This run uses the IHP SG13G2 PDK with a modified .lib file. The gates' delay, capacitance and power values were changed, so the results differ from those of the original IHP SG13G2. The other PDK files (.lef, .gds, wire RC) are unchanged.

$ cat src/rtl/tennis_score_keeper.sv
`default_nettype none
// ============================================================================
//  Module   : tennis_score_keeper
//  Brief    : Watches the ball shift-register bus on each move tick. It
//             detects when a point ends and who won it, and runs game
//             scoring (0/15/30/40/deuce/advantage) plus per-player game
//             counts. It drives BCD-style score codes and one-cycle event
//             pulses to the display multiplexer.
//  Options  : NO_AD_SCORING_EN - when defined, the next point after deuce
//             wins the game (no advantage states, code 4 never shown).
//  Revision : 1.0 - initial release
// ============================================================================
module tennis_score_keeper #(
   parameter int GAME_LIMIT = 9,   // games count saturates here (max 15)
   parameter int HOLD_TICKS = 6    // move ticks the final score stays frozen (1..63)
) (
   input  logic       clk,
   input  logic       reset,
   input  logic       move_tick,
   input  logic [7:0] nL,
   output logic [3:0] pts_left,
   output logic [3:0] pts_right,
   output logic [3:0] games_left,
   output logic [3:0] games_right,
   output logic       point_pulse,
   output logic       point_to_right,
   output logic       game_pulse,
   output logic       holding
);

   localparam logic [7:0] c_NO_BALL    = 8'hFF;
   localparam logic [7:0] c_EXIT_LEFT  = 8'h7F;
   localparam logic [7:0] c_EXIT_RIGHT = 8'hFE;

   localparam logic [2:0] c_CODE_40    = 3'd3;
   localparam logic [2:0] c_CODE_AD    = 3'd4;
   localparam logic [2:0] c_CODE_BLANK = 3'd5;

   localparam logic [3:0] c_GAME_LIMIT = 4'(GAME_LIMIT);
   localparam logic [5:0] c_HOLD_TICKS = 6'(HOLD_TICKS);

   localparam logic [2:0] c_PLAY  = 3'd0;
   localparam logic [2:0] c_DEUCE = 3'd1;
   localparam logic [2:0] c_ADV_L = 3'd2;
   localparam logic [2:0] c_ADV_R = 3'd3;
   localparam logic [2:0] c_HOLD  = 3'd4;

   logic [7:0] r_prevNL;
   logic [2:0] r_state;
   logic [2:0] w_nextState;
   logic [2:0] r_pl;
   logic [2:0] r_pr;
   logic [2:0] w_nextPl;
   logic [2:0] w_nextPr;
   logic [3:0] r_gamesL;
   logic [3:0] r_gamesR;
   logic [5:0] r_holdCnt;
   logic       r_pointPulse;
   logic       r_pointToRight;
   logic       r_gamePulse;

   logic       w_pointEnd;
   logic       w_leftPt;
   logic       w_rightPt;
   logic       w_award;
   logic       w_gameWon;
   logic       w_holdDone;

   // A point ends when the ball leaves the bus on a tick. The last position
   // seen tells which side it left from. Any other last position (serve
   // setup, reload) awards nothing.
   assign w_pointEnd = move_tick && (nL == c_NO_BALL) && (r_prevNL != c_NO_BALL);
   assign w_leftPt   = w_pointEnd && (r_prevNL == c_EXIT_RIGHT);
   assign w_rightPt  = w_pointEnd && (r_prevNL == c_EXIT_LEFT);
   assign w_award    = (w_leftPt || w_rightPt) && (r_state != c_HOLD);
   assign w_holdDone = (r_state == c_HOLD) && move_tick && (r_holdCnt <= 6'd1);

   assign point_pulse    = r_pointPulse;
   assign point_to_right = r_pointToRight;
   assign game_pulse     = r_gamePulse;
   assign games_left     = r_gamesL;
   assign games_right    = r_gamesR;

   // Game FSM state register
   always_ff @(posedge clk or posedge reset) begin
      if (reset) r_state <= c_PLAY;
      else       r_state <= w_nextState;
   end

   // Next state, next point codes and game-won decision for the awarded point
   always_comb begin
      w_nextState = r_state;
      w_nextPl    = r_pl;
      w_nextPr    = r_pr;
      w_gameWon   = 1'b0;
      case (r_state)
         c_PLAY: begin
            if (w_award) begin
               if (w_rightPt) begin
                  if (r_pr == c_CODE_40 && r_pl < c_CODE_40) begin
                     w_gameWon = 1'b1;
                  end else if (r_pr == 3'd2 && r_pl == c_CODE_40) begin
                     w_nextState = c_DEUCE;
                     w_nextPr    = c_CODE_40;
                  end else begin
                     w_nextPr = r_pr + 3'd1;
                  end
               end else begin
                  if (r_pl == c_CODE_40 && r_pr < c_CODE_40) begin
                     w_gameWon = 1'b1;
                  end else if (r_pl == 3'd2 && r_pr == c_CODE_40) begin
                     w_nextState = c_DEUCE;
                     w_nextPl    = c_CODE_40;
                  end else begin
                     w_nextPl = r_pl + 3'd1;
                  end
               end
            end
         end
         c_DEUCE: begin
            if (w_award) begin
`ifdef NO_AD_SCORING_EN
               // Sudden death: both codes already read 40, winner keeps 40.
               w_gameWon = 1'b1;
`else
               w_nextState = w_rightPt ? c_ADV_R : c_ADV_L;
`endif
            end
         end
         c_ADV_L: begin
            if (w_award) begin
               if (w_leftPt) begin
                  w_gameWon = 1'b1;
                  w_nextPl  = c_CODE_40;
                  w_nextPr  = c_CODE_BLANK;
               end else begin
                  w_nextState = c_DEUCE;
               end
            end
         end
         c_ADV_R: begin
            if (w_award) begin
               if (w_rightPt) begin
                  w_gameWon = 1'b1;
                  w_nextPr  = c_CODE_40;
                  w_nextPl  = c_CODE_BLANK;
               end else begin
                  w_nextState = c_DEUCE;
               end
            end
         end
         c_HOLD: begin
            if (w_holdDone) begin
               w_nextState = c_PLAY;
               w_nextPl    = 3'd0;
               w_nextPr    = 3'd0;
            end
         end
         default: w_nextState = c_PLAY;
      endcase
      if (w_gameWon) w_nextState = c_HOLD;
   end

   // Displayed point codes and hold flag, decoded from the game state
   always_comb begin
      pts_left  = {1'b0, r_pl};
      pts_right = {1'b0, r_pr};
      holding   = 1'b0;
      case (r_state)
         c_DEUCE: begin
            pts_left  = {1'b0, c_CODE_40};
            pts_right = {1'b0, c_CODE_40};
         end
         c_ADV_L: begin
            pts_left  = {1'b0, c_CODE_AD};
            pts_right = {1'b0, c_CODE_BLANK};
         end
         c_ADV_R: begin
            pts_left  = {1'b0, c_CODE_BLANK};
            pts_right = {1'b0, c_CODE_AD};
         end
         c_HOLD:  holding = 1'b1;
         default: ;
      endcase
   end

   // Ball edge history and one-cycle point/game event pulses
   always_ff @(posedge clk or posedge reset) begin
      if (reset) begin
         r_prevNL       <= c_NO_BALL;
         r_pointPulse   <= 1'b0;
         r_gamePulse    <= 1'b0;
         r_pointToRight <= 1'b0;
      end else begin
         if (move_tick) r_prevNL <= nL;
         r_pointPulse <= w_award;
         r_gamePulse  <= w_gameWon;
         if (w_award) r_pointToRight <= w_rightPt;
      end
   end

   // Point counters and the freeze countdown that follows a won game
   always_ff @(posedge clk or posedge reset) begin
      if (reset) begin
         r_pl      <= 3'd0;
         r_pr      <= 3'd0;
         r_holdCnt <= 6'd0;
      end else begin
         r_pl <= w_nextPl;
         r_pr <= w_nextPr;
         if (w_gameWon) begin
            r_holdCnt <= c_HOLD_TICKS;
         end else if (r_state == c_HOLD && move_tick && r_holdCnt != 6'd0) begin
            r_holdCnt <= r_holdCnt - 6'd1;
         end
      end
   end

   // Games counters: saturate at the limit, restart the match once both sides reach it
   always_ff @(posedge clk or posedge reset) begin
      if (reset) begin
         r_gamesL <= 4'd0;
         r_gamesR <= 4'd0;
      end else if (w_gameWon) begin
         if (r_gamesL == c_GAME_LIMIT && r_gamesR == c_GAME_LIMIT) begin
            r_gamesL <= w_rightPt ? 4'd0 : 4'd1;
            r_gamesR <= w_rightPt ? 4'd1 : 4'd0;
         end else if (w_rightPt) begin
            if (r_gamesR < c_GAME_LIMIT) r_gamesR <= r_gamesR + 4'd1;
         end else begin
            if (r_gamesL < c_GAME_LIMIT) r_gamesL <= r_gamesL + 4'd1;
         end
      end
   end

endmodule
`default_nettype wire

$ cat config.mk
export PLATFORM = ihp-sg13g2
export DESIGN_NAME = tennis_score_keeper
export DESIGN_NICKNAME = d
export VERILOG_FILES = /design/src/rtl/tennis_score_keeper.sv
export SDC_FILE = /design/constraint.sdc
export NUM_CORES = 1
export LEC_CHECK = 0
export ABC_CLOCK_PERIOD_IN_PS = 4400
export BUFFER_PORTS_ARGS = -buffer_cell sg13g2_buf_2
export CAP_MARGIN = 20
export CORE_MARGIN = 22
export CORE_UTILIZATION = 45
export DETAILED_ROUTE_END_ITERATION = 10
export LIB_FILES = /design/modified/sg13g2_stdcell_typ_1p20V_25C.lib
export PLACE_DENSITY_LB_ADDON = 0.2
export SYNTH_ARGS = -nofsm -noshare
export SYNTH_HDL_FRONTEND = slang
export SYNTH_SLANG_ARGS = --single-unit
$ cat constraint.sdc
create_clock -name clk -period 4.4 [get_ports clk]
set_clock_uncertainty 0.2 [all_clocks]
set_input_delay 1.32 -clock clk [delete_from_list [all_inputs] [get_ports clk]]
set_output_delay 1.32 -clock clk [all_outputs]
set_load 0.1 [all_outputs]
$ cat ihp-sg13g2_excerpts/config.mk
# From ihp-sg13g2/config.mk (excerpt)
# The design's config.mk overrides what is set with ?=.
export DONT_USE_CELLS += \
sg13g2_lgcp_1 \
sg13g2_sighold \
sg13g2_slgcp_1 \
sg13g2_dfrbp_2
export IO_PLACER_V ?= Metal2
export IO_PLACER_H ?= Metal3
export CORE_MARGIN ?= 17.5
export PLACE_DENSITY ?= 0.65
export MIN_ROUTING_LAYER    ?= Metal2
export MAX_ROUTING_LAYER    ?= Metal5
$ cat ihp-sg13g2_excerpts/tech.lef
# From ihp-sg13g2/lef/sg13g2_tech.lef (excerpt)
LAYER Metal2
  TYPE ROUTING ;
  DIRECTION VERTICAL ;
  PITCH 0.48 ;
  WIDTH 0.20 ;
END Metal2
LAYER Metal3
  TYPE ROUTING ;
  DIRECTION HORIZONTAL ;
  PITCH 0.42 ;
  WIDTH 0.20 ;
END Metal3
LAYER Metal4
  TYPE ROUTING ;
  DIRECTION VERTICAL ;
  PITCH 0.48 ;
  WIDTH 0.20 ;
END Metal4
LAYER Metal5
  TYPE ROUTING ;
  DIRECTION HORIZONTAL ;
  PITCH 0.42 ;
  WIDTH 0.20 ;
END Metal5
# From ihp-sg13g2/lef/sg13g2_stdcell.lef (excerpt)
SITE CoreSite
  CLASS CORE ;
  SIZE 0.48 BY 3.78 ;
END CoreSite
$ cat ihp-sg13g2_excerpts/setRC.tcl
# From ihp-sg13g2/setRC.tcl (excerpt)
# Resistance in kohm and capacitance in pF, per um of wire. Final timing uses extracted values instead.
set_layer_rc -layer Metal2 -resistance 2.53519E-03 -capacitance 1.69121E-04
set_layer_rc -layer Metal3 -resistance 1.54329E-03 -capacitance 1.82832E-04
set_layer_rc -layer Metal4 -resistance 6.31424E-04 -capacitance 1.66454E-04
set_layer_rc -layer Metal5 -resistance 6.84051E-04 -capacitance 8.57431E-05
set_wire_rc -signal -resistance 2.07259E-03 -capacitance 1.73072E-04
set_wire_rc -clock -resistance 2.48603E-03 -capacitance 1.44812E-04
$ cat ihp-sg13g2_excerpts/modified/cells.lib
/* Modified .lib (not the original IHP SG13G2 values) */
/* Excerpt of the modified library that the flow read. Cells: for some kinds of gate, the type with
   the most total area after synthesis of the first run. Some cells of the worst setup path after
   synthesis of the first run are included. Some of that path's arcs have their delay table, with
   only the index points near the path's slews and loads. Of an arc's conditions, only those that
   set its delay on the path are kept. Further tables are examples, with their first few index
   points only. Everything else is left out. */
/* /design/modified/sg13g2_stdcell_typ_1p20V_25C.lib (modified) */
library (sg13g2_stdcell_typ_1p20V_25C) {
  delay_model : table_lookup;
  capacitive_load_unit (1,pf);
  leakage_power_unit : "1pW";
  time_unit : "1ns";
  voltage_unit : "1V";
  nom_voltage : 1.2;
  power_lut_template (POWER_7x7ds1) {
    variable_1 : input_transition_time;
    variable_2 : total_output_net_capacitance;
  }
  lu_table_template (TIMING_DELAY_7x7ds1) {
    variable_1 : input_net_transition;
    variable_2 : total_output_net_capacitance;
  }
  power_lut_template (passive_POWER_7x1ds1) {
    variable_1 : input_transition_time;
  }
  cell (sg13g2_a21o_1) {
    area : 12.7008;
    pin (X) {
      direction : "output";
      function : "((A1*A2)+B1)";
      timing () {
        related_pin : "B1";
        timing_sense : positive_unate;
        timing_type : combinational;
        when : "(A1 * !A2)";
        cell_fall (TIMING_DELAY_7x7ds1) {
          index_1 ("0.174, 0.3294, 0.6408");
          index_2 ("0.001, 0.0234");
          values ( \
            "0.248469, 0.361525", \
            "0.30734, 0.424371", \
            "0.389055, 0.515875" \
          );
        }
      }
    }
    pin (A1) {
      direction : "input";
      capacitance : 0.00345133;
    }
    pin (A2) {
      direction : "input";
      capacitance : 0.00356532;
    }
    pin (B1) {
      direction : "input";
      capacitance : 0.00334217;
    }
  }
  cell (sg13g2_a21oi_1) {
    area : 9.072;
    cell_leakage_power : 105.319;
    pin (Y) {
      direction : "output";
      function : "!((A1*A2)+B1)";
      internal_power () {
        related_pin : "B1";
        rise_power (POWER_7x7ds1) {
          index_1 ("0.0186, 0.0966");
          index_2 ("0.001, 0.0234, 0.039");
          values ( \
            "0.00231502, 0.00277691, 0.0027343", \
            "0.00225366, 0.00252001, 0.00256959" \
          );
        }
      }
    }
    pin (A1) {
      direction : "input";
      capacitance : 0.00382768;
    }
    pin (A2) {
      direction : "input";
      capacitance : 0.00387285;
    }
    pin (B1) {
      direction : "input";
      capacitance : 0.00365543;
    }
  }
  cell (sg13g2_a221oi_1) {
    area : 14.5152;
    pin (Y) {
      direction : "output";
      function : "!((A1*A2)+(B1*B2)+C1)";
      timing () {
        related_pin : "A1";
        timing_sense : negative_unate;
        timing_type : combinational;
        when : "(A2 * B1 * !B2 * !C1)";
        cell_rise (TIMING_DELAY_7x7ds1) {
          index_1 ("0.0186, 0.0966");
          index_2 ("0.001, 0.0234");
          values ( \
            "0.181543, 0.522495", \
            "0.229733, 0.57426" \
          );
        }
      }
    }
    pin (A1) {
      direction : "input";
      capacitance : 0.00376752;
    }
    pin (A2) {
      direction : "input";
      capacitance : 0.00381314;
    }
    pin (B1) {
      direction : "input";
      capacitance : 0.00371415;
    }
    pin (B2) {
      direction : "input";
      capacitance : 0.00383615;
    }
    pin (C1) {
      direction : "input";
      capacitance : 0.00362699;
    }
  }
  cell (sg13g2_and2_1) {
    area : 9.072;
    cell_leakage_power : 140.362;
    pin (X) {
      direction : "output";
      function : "(A*B)";
      timing () {
        related_pin : "A";
        timing_sense : positive_unate;
        timing_type : combinational;
        cell_rise (TIMING_DELAY_7x7ds1) {
          index_1 ("0.0186, 0.0966");
          index_2 ("0.001, 0.0234, 0.039");
          values ( \
            "0.0729272, 0.14859, 0.196664", \
            "0.108336, 0.18507, 0.233059" \
          );
        }
      }
    }
    pin (A) {
      direction : "input";
      capacitance : 0.00325448;
    }
    pin (B) {
      direction : "input";
      capacitance : 0.00324623;
    }
  }
  cell (sg13g2_buf_1) {
    area : 7.2576;
    cell_leakage_power : 94.8726;
    pin (X) {
      direction : "output";
      function : "A";
    }
    pin (A) {
      direction : "input";
      capacitance : 0.00307821;
    }
  }
  cell (sg13g2_buf_4) {
    area : 14.5152;
    pin (X) {
      direction : "output";
      function : "A";
      timing () {
        related_pin : "A";
        timing_sense : positive_unate;
        timing_type : combinational;
        cell_fall (TIMING_DELAY_7x7ds1) {
          index_1 ("0.0966, 0.174");
          index_2 ("0.001, 0.0936");
          values ( \
            "0.166741, 0.275642", \
            "0.207957, 0.320341" \
          );
        }
      }
    }
    pin (A) {
      direction : "input";
      capacitance : 0.00503492;
    }
  }
  cell (sg13g2_dfrbpq_1) {
    area : 48.9888;
    cell_leakage_power : 464.57;
    pin (Q) {
      direction : "output";
      function : "IQ";
      timing () {
        related_pin : "CLK";
        timing_sense : non_unate;
        timing_type : rising_edge;
        cell_rise (TIMING_DELAY_7x7ds1) {
          index_1 ("0.0186, 0.0966");
          index_2 ("0.001, 0.0234");
          values ( \
            "0.26573, 0.376645", \
            "0.329601, 0.441493" \
          );
        }
      }
    }
    pin (CLK) {
      direction : "input";
      capacitance : 0.00379446;
      internal_power () {
        rise_power (passive_POWER_7x1ds1) {
          index_1 ("0.0186, 0.0966, 0.174");
          values ( \
            "0.0166807, 0.0160974, 0.0161372" \
          );
        }
      }
    }
    pin (D) {
      direction : "input";
      capacitance : 0.00194488;
    }
    pin (RESET_B) {
      direction : "input";
      capacitance : 0.00696872;
    }
    ff (IQ,IQN) {
      clear : "RESET_B'";
      clocked_on : "CLK";
      next_state : "D";
    }
  }
  cell (sg13g2_inv_1) {
    area : 5.4432;
    cell_leakage_power : 87.5744;
    pin (Y) {
      direction : "output";
      function : "!(A)";
      timing () {
        related_pin : "A";
        timing_sense : negative_unate;
        timing_type : combinational;
        cell_rise (TIMING_DELAY_7x7ds1) {
          index_1 ("0.0186, 0.0966, 0.174");
          index_2 ("0.001, 0.0234");
          values ( \
            "0.0242663, 0.100178", \
            "0.0470034, 0.150307", \
            "0.058362, 0.190015" \
          );
        }
      }
    }
    pin (A) {
      direction : "input";
      capacitance : 0.00289612;
    }
  }
  cell (sg13g2_mux2_1) {
    area : 18.144;
    cell_leakage_power : 322.704;
    pin (X) {
      direction : "output";
      function : "(!S*A0)+(S*A1)";
      timing () {
        related_pin : "A0";
        timing_sense : positive_unate;
        timing_type : combinational;
        cell_rise (TIMING_DELAY_7x7ds1) {
          index_1 ("0.0186, 0.0966");
          index_2 ("0.001, 0.0234");
          values ( \
            "0.0902045, 0.170837", \
            "0.130753, 0.211765" \
          );
        }
      }
      internal_power () {
        related_pin : "S";
        rise_power (POWER_7x7ds1) {
          index_1 ("0.0186, 0.0966, 0.174");
          index_2 ("0.001, 0.0234, 0.039");
          values ( \
            "0.0114367, 0.0119163, 0.0119509", \
            "0.0113216, 0.0117769, 0.0118505", \
            "0.0112823, 0.0116484, 0.011726" \
          );
        }
      }
    }
    pin (A0) {
      direction : "input";
      capacitance : 0.00305861;
    }
    pin (A1) {
      direction : "input";
      capacitance : 0.00317307;
    }
    pin (S) {
      direction : "input";
      capacitance : 0.00555534;
    }
  }
  cell (sg13g2_nand2_1) {
    area : 7.2576;
    cell_leakage_power : 128.368;
    pin (Y) {
      direction : "output";
      function : "!(A*B)";
    }
    pin (A) {
      direction : "input";
      capacitance : 0.00331882;
    }
    pin (B) {
      direction : "input";
      capacitance : 0.00342484;
    }
  }
  cell (sg13g2_nand3_1) {
    area : 9.072;
    pin (Y) {
      direction : "output";
      function : "!(A*B*C)";
      timing () {
        related_pin : "C";
        timing_sense : negative_unate;
        timing_type : combinational;
        cell_fall (TIMING_DELAY_7x7ds1) {
          index_1 ("0.174, 0.3294");
          index_2 ("0.001, 0.0234, 0.039");
          values ( \
            "0.147836, 0.370271, 0.510366", \
            "0.182409, 0.437235, 0.585401" \
          );
        }
      }
    }
    pin (A) {
      direction : "input";
      capacitance : 0.00331174;
    }
    pin (B) {
      direction : "input";
      capacitance : 0.00346091;
    }
    pin (C) {
      direction : "input";
      capacitance : 0.00342605;
    }
  }
  cell (sg13g2_nor2_1) {
    area : 7.2576;
    cell_leakage_power : 112.776;
    pin (Y) {
      direction : "output";
      function : "!(A+B)";
    }
    pin (A) {
      direction : "input";
      capacitance : 0.00407451;
    }
    pin (B) {
      direction : "input";
      capacitance : 0.00391154;
    }
  }
  cell (sg13g2_nor4_1) {
    area : 10.8864;
    pin (Y) {
      direction : "output";
      function : "!(A+B+C+D)";
      timing () {
        related_pin : "B";
        timing_sense : negative_unate;
        timing_type : combinational;
        cell_fall (TIMING_DELAY_7x7ds1) {
          index_1 ("0.0186, 0.0966, 0.174, 0.3294");
          index_2 ("0.001, 0.0234");
          values ( \
            "0.0534756, 0.147482", \
            "0.111267, 0.231465", \
            "0.145845, 0.296871", \
            "0.193254, 0.396859" \
          );
        }
      }
    }
    pin (A) {
      direction : "input";
      capacitance : 0.00400224;
    }
    pin (B) {
      direction : "input";
      capacitance : 0.00402402;
    }
    pin (C) {
      direction : "input";
      capacitance : 0.00398292;
    }
    pin (D) {
      direction : "input";
      capacitance : 0.00379567;
    }
  }
  cell (sg13g2_nor4_2) {
    area : 21.7728;
    pin (Y) {
      direction : "output";
      function : "!(A+B+C+D)";
      timing () {
        related_pin : "D";
        timing_sense : negative_unate;
        timing_type : combinational;
        cell_rise (TIMING_DELAY_7x7ds1) {
          index_1 ("0.174, 0.3294");
          index_2 ("0.001, 0.0468, 0.078");
          values ( \
            "0.184806, 0.69532, 1.0232", \
            "0.229054, 0.79719, 1.12702" \
          );
        }
      }
    }
    pin (A) {
      direction : "input";
      capacitance : 0.0077169;
    }
    pin (B) {
      direction : "input";
      capacitance : 0.00766099;
    }
    pin (C) {
      direction : "input";
      capacitance : 0.00760056;
    }
    pin (D) {
      direction : "input";
      capacitance : 0.00741552;
    }
  }
  cell (sg13g2_o21ai_1) {
    area : 9.072;
    cell_leakage_power : 219.087;
    pin (Y) {
      direction : "output";
      function : "!((A1+A2)*B1)";
      timing () {
        related_pin : "A1";
        timing_sense : negative_unate;
        timing_type : combinational;
        cell_rise (TIMING_DELAY_7x7ds1) {
          index_1 ("0.0186, 0.0966, 0.174");
          index_2 ("0.001, 0.0234");
          values ( \
            "0.113631, 0.380166", \
            "0.162092, 0.435254", \
            "0.193603, 0.4824" \
          );
        }
      }
    }
    pin (A1) {
      direction : "input";
      capacitance : 0.00354013;
    }
    pin (A2) {
      direction : "input";
      capacitance : 0.00350763;
    }
    pin (B1) {
      direction : "input";
      capacitance : 0.00337011;
    }
  }
  cell (sg13g2_or4_2) {
    area : 16.3296;
    cell_leakage_power : 149.675;
    pin (X) {
      direction : "output";
      function : "(A+B+C+D)";
      timing () {
        related_pin : "A";
        timing_sense : positive_unate;
        timing_type : combinational;
        cell_rise (TIMING_DELAY_7x7ds1) {
          index_1 ("0.0186, 0.0966");
          index_2 ("0.001, 0.0468");
          values ( \
            "0.102584, 0.202405", \
            "0.162491, 0.262642" \
          );
        }
      }
    }
    pin (A) {
      direction : "input";
      capacitance : 0.00364645;
    }
    pin (B) {
      direction : "input";
      capacitance : 0.00354308;
    }
    pin (C) {
      direction : "input";
      capacitance : 0.00349817;
    }
    pin (D) {
      direction : "input";
      capacitance : 0.00337685;
    }
  }
  cell (sg13g2_tielo) {
    area : 7.2576;
    cell_leakage_power : 78.0948;
    pin (L_LO) {
      direction : "output";
      function : "0";
    }
  }
  cell (sg13g2_xor2_1) {
    area : 14.5152;
    cell_leakage_power : 243.958;
    pin (X) {
      direction : "output";
      function : "(A^B)";
      timing () {
        related_pin : "A";
        timing_sense : non_unate;
        timing_type : combinational;
        cell_rise (TIMING_DELAY_7x7ds1) {
          index_1 ("0.0186, 0.0966, 0.174");
          index_2 ("0.001, 0.0234");
          values ( \
            "0.085153, 0.276467", \
            "0.126642, 0.324462", \
            "0.152032, 0.364864" \
          );
        }
      }
    }
    pin (A) {
      direction : "input";
      capacitance : 0.00568782;
    }
    pin (B) {
      direction : "input";
      capacitance : 0.00508425;
    }
  }
}
# results with the modified .lib
==> After elaboration in Yosys (flattened, before gate mapping) <==
Index checks and enable logic that the tools add are counted.
{ "totals": {"regBits": 34, "latch_bits": 0, "ram_bits": 0, "rom_bits": 0, "inputBits": 11, "memories": 0} }
{ "op_classes": {"addsub": 5, "n_mul": 0, "n_div": 0, "magnitude_cmp": 5, "n_eq_ne": 37, "shifts": 0, "muxes": 55, "n_bitwise": 0, "n_reduce_logical": 26} }
{ "op_table": {"columns": ["op", "count"], "rows": [
  ["$mux 3", 29],
  ["$mux 4", 6],
  ["$ne 3x3->1 const B", 8],
  ["$pmux 3 s4", 2],
  ["$ne 2x2->1 const B", 10],
  ["$eq 3x2->1 const B", 6],
  ["$pmux 3 s3", 2],
  ["$reduce_and 9->1", 2],
  ["$eq 8x8->1 const B", 2],
  ["$ne 4x4->1 const B", 4],
  ["$pmux 3 s5", 1],
  ["$logic_and 1x1->1", 13],
  ["$mux 1", 12],
  ["$mux 6", 2],
  ["$reduce_and 11->1", 1],
  ["$add 4x1->4 const B", 2],
  ["$eq 4x4->1 const B", 2],
  ["$eq 8x7->1 const B", 1],
  ["$lt 4x4->1 const B", 2],
  ["$ne 8x8->1 const B", 1],
  ["$reduce_bool 2->1", 4],
  ["$add 3x1->3 const B", 2],
  ["$le 6x1->1 const B", 1],
  ["$lt 3x2->1 const B", 2],
  ["other kinds (10)", 11]
]} }

==> Depth between registers and ports, before layout <==
Gate-level depths: netlist of the first run.
{ "logic_depth": {"ltp_word": 10, "ltp_mapped": 8, "mapped_depth_nobuf": 6} }

==> Worst setup path after synthesis of the first run <==
OpenSTA, ideal clock, no wires.
{ "synth_path": {"path_kind": "in2reg", "from": "input nL[4]", "to": "register r_gamesR[0] (netlist: games_right[0])", "setup_ns": 0.228, "arrival_ns": 3.671, "required_time_ns": 3.972, "slack_ns": 0.301, "path_stages": 8, "path_cell_list": "nand4_1 -> nor4_2 -> nand3_1 -> buf_4 -> a221oi_1 -> buf_2 -> nor4_1 -> a21o_1"} }
{ "synth_via": {"elab_chain_cells": 9} }
{ "synth_lines": {"columns": ["item", "line", "source"], "rows": [
  ["start, declared", "20", "input logic [7:0] nL,"],
  ["$eq 8x8->1 (*)", "72", "assign w_pointEnd = move_tick && (nL == c_NO_BALL) && (r_prevNL != c_NO_BALL);"],
  ["$logic_and 1x1->1 (*) (2 in a row)", "72", null],
  ["$logic_and 1x1->1 (on tied branches)", "73, 74", null],
  ["$logic_or 1x1->1", "75", "assign w_award = (w_leftPt || w_rightPt) && (r_state != c_HOLD);"],
  ["$logic_and 1x1->1", "75", null],
  ["$mux 1 (on tied branches)", "142, 131, 98", null],
  ["$pmux 1 s3", "96", "case (r_state)"],
  ["$reduce_and 3->1 (no line)", null, null],
  ["end signal, assigned", "227", "r_gamesR <= w_rightPt ? 4'd1 : 4'd0;"],
  ["end signal, assigned", "229", "if (r_gamesR < c_GAME_LIMIT) r_gamesR <= r_gamesR + 4'd1;"],
  ["end, declared", "56", "logic [3:0] r_gamesR;"]
]} }
Every way passes the cells marked *; elsewhere a longest branch is shown, timed or not.
A chain may end at the register's enable or synchronous reset.

==> Worst setup path in the final report of the first run <==
{ "layout_path": {"from": "register r_state[1]", "to": "output pts_right[0]"} }
{ "layout_via": {"elab_chain_cells": 2} }
{ "layout_lines": {"columns": ["item", "line", "source"], "rows": [
  ["start, declared", "49", "logic [2:0] r_state;"],
  ["start signal, assigned", "86", "if (reset) r_state <= c_PLAY;"],
  ["start signal, assigned", "87", "else r_state <= w_nextState;"],
  ["$eq 3x2->1 / $eq 3x1->1 (equally long branches)", "169", "case (r_state)"],
  ["$pmux 3 s3 (*)", "169", null],
  ["end, declared", "22", "output logic [3:0] pts_right,"]
]} }
Marks and branches as above.

==> Use of the excerpt's cells after synthesis of the first run <==
{ "synth_cells_by_type": {"columns": ["cell", "count", "total_area_um2"], "rows": [
  ["dfrbpq_1", 34, 1665.6],
  ["a21oi_1", 25, 226.8],
  ["mux2_1", 9, 163.3],
  ["nor2_1", 20, 145.2],
  ["nor4_1", 13, 141.5],
  ["o21ai_1", 15, 136.1],
  ["nand2_1", 14, 101.6],
  ["inv_1", 15, 81.6],
  ["nor4_2", 3, 65.3],
  ["a21o_1", 5, 63.5],
  ["nand3_1", 7, 63.5],
  ["buf_1", 8, 58.1],
  ["xor2_1", 4, 58.1],
  ["or4_2", 3, 49.0],
  ["and2_1", 4, 36.3],
  ["a221oi_1", 2, 29.0],
  ["buf_4", 1, 14.5],
  ["tielo", 1, 7.3],
  ["other types (16)", 55, 593.3],
  ["total", 238, 3699.5]
]} }

==> Worst setup path after synthesis of the first run, arc by arc <==
OpenSTA, ideal clock, no wires.
{ "synth_path_start": {"path_kind": "in2reg", "input_arrival_ns": 1.3200} }
{ "synth_path_arcs": {"columns": ["cell", "pins", "edges", "input_slew_ns", "output_load_pF", "arc_delay_ns"], "rows": [
  ["nand4_1", "D -> Y", "rise -> fall", 0.0000, 0.0104, 0.2236],
  ["nor4_2", "D -> Y", "fall -> rise", 0.2191, 0.0071, 0.2679],
  ["nand3_1", "C -> Y", "rise -> fall", 0.2568, 0.0048, 0.2072],
  ["buf_4", "A -> X", "fall -> fall", 0.1367, 0.0388, 0.2333],
  ["a221oi_1", "A1 -> Y", "fall -> rise", 0.0792, 0.0215, 0.5339],
  ["buf_2", "A -> X", "rise -> rise", 0.5673, 0.0400, 0.4368],
  ["nor4_1", "B -> Y", "rise -> fall", 0.1700, 0.0033, 0.1591],
  ["a21o_1", "B1 -> X", "fall -> fall", 0.2688, 0.0020, 0.2893]
]} }
{ "synth_path_end": {"arrival_ns": 3.6712, "required_time_ns": 3.9722, "slack_ns": 0.3010} }

# results with the modified .lib
==> results of run 1 <==
## state kept, by name, summed over array words and instances (netlist names)
name / flops
r_prevNL: 8
r_holdCnt: 6
games_left: 4
games_right: 4
r_pl: 3
r_pr: 3
r_state: 3
game_pulse: 1
point_pulse: 1
point_to_right: 1
## metal layers
metal | wire length [um] | vias up
Metal5 | 0 | -
Metal1 | - | 980
Metal3 | 3260 | 36
Metal2 | 3770 | 879
Metal4 | 160 | 0
## cells by family after synthesis
kind of cell	synth area share [%]
AO/OA/AOI/OAI	12.6
buffers and inverters	4.66
XOR/XNOR	1.96
flip-flops	45.0
other	0.196
multiplexers	4.95
AND/OR/NAND/NOR	30.6
## power by group through the flow
stage | logic, mW | registers [mW] | clock network, mW
after floorplan | 0.0515 | 0.656 | 0
after global placement | 0.0693 | 0.657 | 0
after detailed placement | 0.0700 | 0.657 | 0
after CTS | 0.0703 | 0.643 | 0.261
after global routing | 0.0746 | 0.643 | 0.274
final | 0.0698 | 0.643 | 0.257
## layout by cell type (no fill, tap or decap)
cell type / instances
nor2b_1: 8
xor2_1: 4
a22oi_1: 1
dfrbpq_1: 34
and3_1: 1
or3_1: 3
nand2_1: 14
mux2_2: 1
or4_1: 2
nand2b_1: 8
and2_1: 4
nor4_2: 3
nand3_1: 7
or4_2: 3
nand3b_1: 6
a21o_1: 5
o21ai_1: 15
nand2_2: 1
xnor2_1: 1
a221oi_1: 2
nor3_2: 1
nor2_2: 1
mux2_1: 9
buf_4: 9
nor3_1: 11
nand4_1: 7
nor4_1: 13
nor2_1: 20
a21oi_1: 25
nand2b_2: 1
buf_1: 20
tielo: 2
buf_2: 36
inv_1: 15
## metrics by stage
stage | util (%) | hold WS [ns]
after floorplan | - | 0.267
after global placement | 51.4 | 0.285
after detailed placement | 51.4 | 0.290
after CTS | 53.8 | 0.336
after global routing | 53.8 | 0.350
final | 53.8 | 0.328
## layout make-up
cell class	instances	area, um^2
Tie cell	2	14.5
Timing Repair Buffer	50	417
Clock buffer	15	185
Multi-Input combinational cell	177	1850
Inverter	15	81.6
Fill cell	472	3630
Sequential cell	34	1670
## how the worst min path moves through the flow
stage | endpoint | slack (ns)
after floorplan | r_prevNL[3]$_DFFE_PP1P_ | 0.27
after global placement | r_prevNL[3]$_DFFE_PP1P_ | 0.29
after detailed placement | r_prevNL[3]$_DFFE_PP1P_ | 0.29
after CTS | r_prevNL[3]$_DFFE_PP1P_ | 0.34
after global routing | r_prevNL[3]$_DFFE_PP1P_ | 0.35
final | r_prevNL[3]$_DFFE_PP1P_ | 0.33
## worst register-to-register path: stages (launching register included)
cell and delay (ns):
dfrbpq_1 0.45, nand2_1 0.32, nor4_1 0.62, a221oi_1 0.38
buf_2 0.35, buf_2 0.25, nor4_1 0.41, xor2_1 0.25
==> results_dict.tcl, run 1 <==
set metrics [dict create \
    wl_um 7200 \
    r2r-end "games_right[1]$_DFFE_PP0P_" \
    vdd_ir_drop_max_uv 1610 \
    num_io_pins 31 \
    cts_setup_buffers 0 \
    drc 0 \
    grt_use_metal2_pct 14.5 \
    cellInternalPower_uw 820 \
    cts-htree-levels 3 \
    antenna_found_initial 0 \
    grt_max_degree 9 \
    crit_cells 3 \
    wire_per_inst_um 24.6 \
    pwr-share-clk_pct 26.5 \
    n_tap_cell 0 \
    instances_no_fill 293 \
    top_usage_layer "Metal2" \
    end_kind "output pin" \
    netlist.area_leader.share_pct 45.0 \
    power_uw 970 \
    arrival_ns 2.38 \
    track_usage_pct 5.80 \
    drv_slew 0 \
    syn_to_final_growth_pct 14.0 \
    hp-class "reg2reg" \
    num_rows 23 \
    period_share_pct 88.7 \
    min_period_ns 3.90 \
    status "finished clean" \
    worstPathRequired_ns 2.88 \
    seqPwrFrac_pct 66.3 \
    drtIter0Drc 140 \
    ys_seq_area_share_pct 45.0 \
    gr-usage-metal4_pct 0 \
    grtUsagemetal3_pct 9.38 \
    grt_first_pass_wirelength_um 11600 \
    path_max_fanout 8 \
    numCtsBuffers 9 \
    cts_tree "built" \
    synthFlopType "dfrbpq_1" \
    power_switching_share_pct 15.4 \
    synth_top_area_cell "dfrbpq_1" \
    setup_viol 0 \
    grt-ovfl-total 0 \
    antenna_cells 0 \
    grt_pass1_vias 1948 \
    synth.top_cells.by_area "dfrbpq_1, a21oi_1, mux2_1" \
    hp-start "r_prevNL[3]$_DFFE_PP1P_" \
    ctsResizeCount 0 \
    synthTopCellsByCount "dfrbpq_1, a21oi_1, nor2_1" \
    synth_most_common_cell "dfrbpq_1" \
    yosysWarnings 1 \
    critical_path.slowest_cell "nor2b_1" \
    p_per_area_nw_per_um2 230 \
    endpoint "pts_right[0]" \
    cts_hold_buf 0 \
    post-place-ws_ns 0.215 \
    synth-seq-cells 34 \
    ant_nets 0 \
    fmaxAchievable_mhz 256 \
    dr.pass1.iters 4 \
    dpl.cell_count 278 \
    die_area_um2 18100 \
    viasPerCell 6.47 \
    rsz0062_at_grt "false" \
    syn_area_um2 3700 \
    hold_viol 0 \
    place_area_um2 4030 \
    drv_cap 0 \
    drive_gt1_share_pct 19.1 \
    cp_top_family "simple AND/OR/NAND/NOR gates" \
    crit_chain "nor2b_1 -> a21oi_1 -> buf_2" \
    holdPathStages 1 \
    die_x_um 135 \
    r2r_slack_ns 0.95 \
    cts_root_buf "buf_4" \
    cts_sinks 34 \
    die_h_um 135 \
    startpoint "r_state[1]$_DFFE_PP0P_" \
    synth_area_per_cell_um2 15.5 \
    fin_tns_setup_ns 0 \
    port-buffer-count 28 \
    fin_ws_ns 0.499 \
    cp-start-kind "register" \
    r2r-start "r_pl[0]$_DFFE_PP0P_" \
    combPwrFrac_pct 7.2 \
    path_clk_slew_ns 0.08 \
    critical_path.max_stage_delay_ns 0.68 \
    layout.nets 300 \
    r2r_cells 7 \
    num_vias 1895 \
    tightest_slew_ns 0.660 \
    core_area_um2 7850 \
    cp.buffers_inverters 1 \
    cts_buffer_depth 2 \
    p_switching_uw 149 \
    clk_latency_ns 0.44 \
    synth_cells 238 \
    start_util_pct 47.2 \
    hpwl_um 5500 \
    drv_fanout 0 \
    p_leak_nw 311 \
    fin_area_um2 4220 \
    finalWeightedCongestion 0.485 \
    slew_headroom_pct 73.7 \
    worst-setup-path-type "reg2out" \
    synth_cell_types 34 \
]
Power figures use the tool's default switching activity.
==> run 2, diff against run 1 <==
Settings changed: ABC_CLOCK_PERIOD_IN_PS 4400 to 5000.
Clock period 4.4 ns to 5 ns, I/O delays scaled along.
# results with the modified .lib
==> run 2 against run 1 <==
First-iteration DRC count is 14% higher. Core utilization about the same. Setup slack better by 0.32 ns. Register-to-register slack gained 0.40 ns. Sequential share of layout area barely moved. Flip-flop and latch count did not move. Hold slack lost 0.0039 ns. Global-route usage fell by 0.16 points. Critical path type unchanged. Largest cell class unchanged. Largest power group unchanged.
==> results_dict.tcl, run 2 (same netlist as run 1, synthesis figures left out) <==
set metrics [dict create \
    status "finished clean" \
    cts_tree "built" \
    grt-ovfl-total 0 \
    largest_reg_flops 8 \
    power_uw 854 \
    combPwrFrac_pct 7.3 \
    p_leak_nw 313 \
    wire_per_inst_um 24.1 \
    num_vias 1848 \
    worst-setup-path-type "reg2out" \
    tightest_slew_ns 0.831 \
    wl_um 7000 \
    hp-class "reg2reg" \
    holdPathStages 1 \
    viasPerCell 6.35 \
    finalWeightedCongestion 0.485 \
    end_kind "output pin" \
    die_area_um2 18100 \
    grt_max_degree 9 \
    path_max_fanout 8 \
    instances_no_fill 291 \
    cp_top_family "buffers and inverters" \
    cellInternalPower_uw 723 \
    metal3_length_um 3230 \
    fillers 466 \
    largest-register "r_prevNL" \
    syn_to_final_growth_pct 14.0 \
    worstPathRequired_ns 3.30 \
    cts_setup_buffers 0 \
    antenna_cells 0 \
    fmaxAchievable_mhz 239 \
    port-buffer-count 28 \
    numCtsBuffers 9 \
    core_area_um2 7850 \
    slew_headroom_pct 66.9 \
    clk_latency_ns 0.46 \
    die_h_um 135 \
    route.metal4.wl_um 180 \
    start_util_pct 47.2 \
    drtIter0Drc 159 \
    hold_viol 0 \
    dpl.cell_count 276 \
    rsz0062_at_grt "false" \
    fin_tns_setup_ns 0 \
    drv_fanout 0 \
    crit_cells 5 \
    cts_hold_buf 0 \
    cp.buffers_inverters 3 \
    cts_buffer_depth 2 \
    top_regs "r_prevNL (8), r_holdCnt (6)" \
    hold-worst-slack_ns 0.324 \
    r2r_cells 6 \
    grt_first_pass_wirelength_um 11100 \
    setup_viol 0 \
    fin_area_um2 4220 \
    cts_root_buf "buf_4" \
    power_switching_share_pct 15.4 \
    min_period_ns 4.18 \
    track_usage_pct 5.64 \
    vdd_ir_drop_max_uv 1410 \
    num_rows 23 \
    dr.pass1.iters 4 \
    critical_path.slowest_cell "buf_2" \
    antenna_found_initial 0 \
    critical_path.max_stage_delay_ns 0.45 \
    path_clk_slew_ns 0.08 \
    drc 0 \
    hpwl_um 5320 \
    period_share_pct 83.6 \
    seqPwrFrac_pct 66.3 \
    layout.nets 298 \
    grt_pass1_vias 1871 \
    ctsResizeCount 0 \
    ant_nets 0 \
    crit_chain "buf_1 -> nor2_1 -> nand2_1 -> inv_1 -> buf_2" \
    pwr-share-clk_pct 26.5 \
    cp-start-kind "register" \
    place_area_um2 4030 \
    die_x_um 135 \
    cts_sinks 34 \
    drv_cap 0 \
    n_tap_cell 0 \
    layout_common_cells "buf_2, dfrbpq_1, a21oi_1" \
    arrival_ns 2.48 \
    p_per_area_nw_per_um2 203 \
    drive_gt1_share_pct 18.9 \
    num_io_pins 31 \
    metal2_length_um 3590 \
    p_switching_uw 131 \
    drv_slew 0 \
    cts-htree-levels 3 \
]
-- run 2: cell types whose count changed in the layout (fill, tap and decap cells not counted), sizes merged --
cell  previous run  this run
buf             65        63
-- run 2: cell type report --
cell class	count	area (um^2)	area share (%)
clock buffers	15	185	4.39
tie cells	2	14.5	0.344
flip-flops and latches	34	1670	39.5
multi-input cells	177	1850	44.0
inverters	15	81.6	1.94
repair buffers	48	415	9.85
-- run 2: final timing paths --
kind | start | end | slack (ns)
setup / recovery | r_state[1]$_DFFE_PP0P_ | holding | 0.82
min in group asynchronous | reset | r_holdCnt[1]$_DFFE_PP0P_ | 1.42
hold / removal | r_prevNL[3]$_DFFE_PP1P_ | r_prevNL[3]$_DFFE_PP1P_ | 0.32
hold reg to reg | r_prevNL[3]$_DFFE_PP1P_ | r_prevNL[3]$_DFFE_PP1P_ | 0.32
max in group asynchronous | reset | point_pulse$_DFF_PP0_ | 2.15
setup reg to reg | r_pl[0]$_DFFE_PP0P_ | games_right[2]$_DFFE_PP0P_ | 1.35
-- run 2: routing by layer --
layer | share of wire (%) | track usage, %
Metal2 | 51 | 14.0
Metal3 | 46 | 9.18
Metal4 | 2.6 | 0
Metal5 | 0 | 0
-- run 2: power groups by stage --
stage / sequential, mW / clock [mW] / combinational [mW]
floorplan: 0.577 / 0 / 0.0453
global placement: 0.578 / 0 / 0.0617
detailed placement: 0.578 / 0 / 0.0620
CTS: 0.566 / 0.231 / 0.0622
global route: 0.566 / 0.243 / 0.0655
finish: 0.566 / 0.226 / 0.0620
-- run 2: per-stage QoR --
step / utilization (%) / worst slack (ns)
after floorplan: - / 0.721
after global placement: 51.4 / 0.493
after detailed placement: 51.4 / 0.402
after CTS: 53.7 / 0.786
after global routing: 53.7 / 0.529
final: 53.7 / 0.818
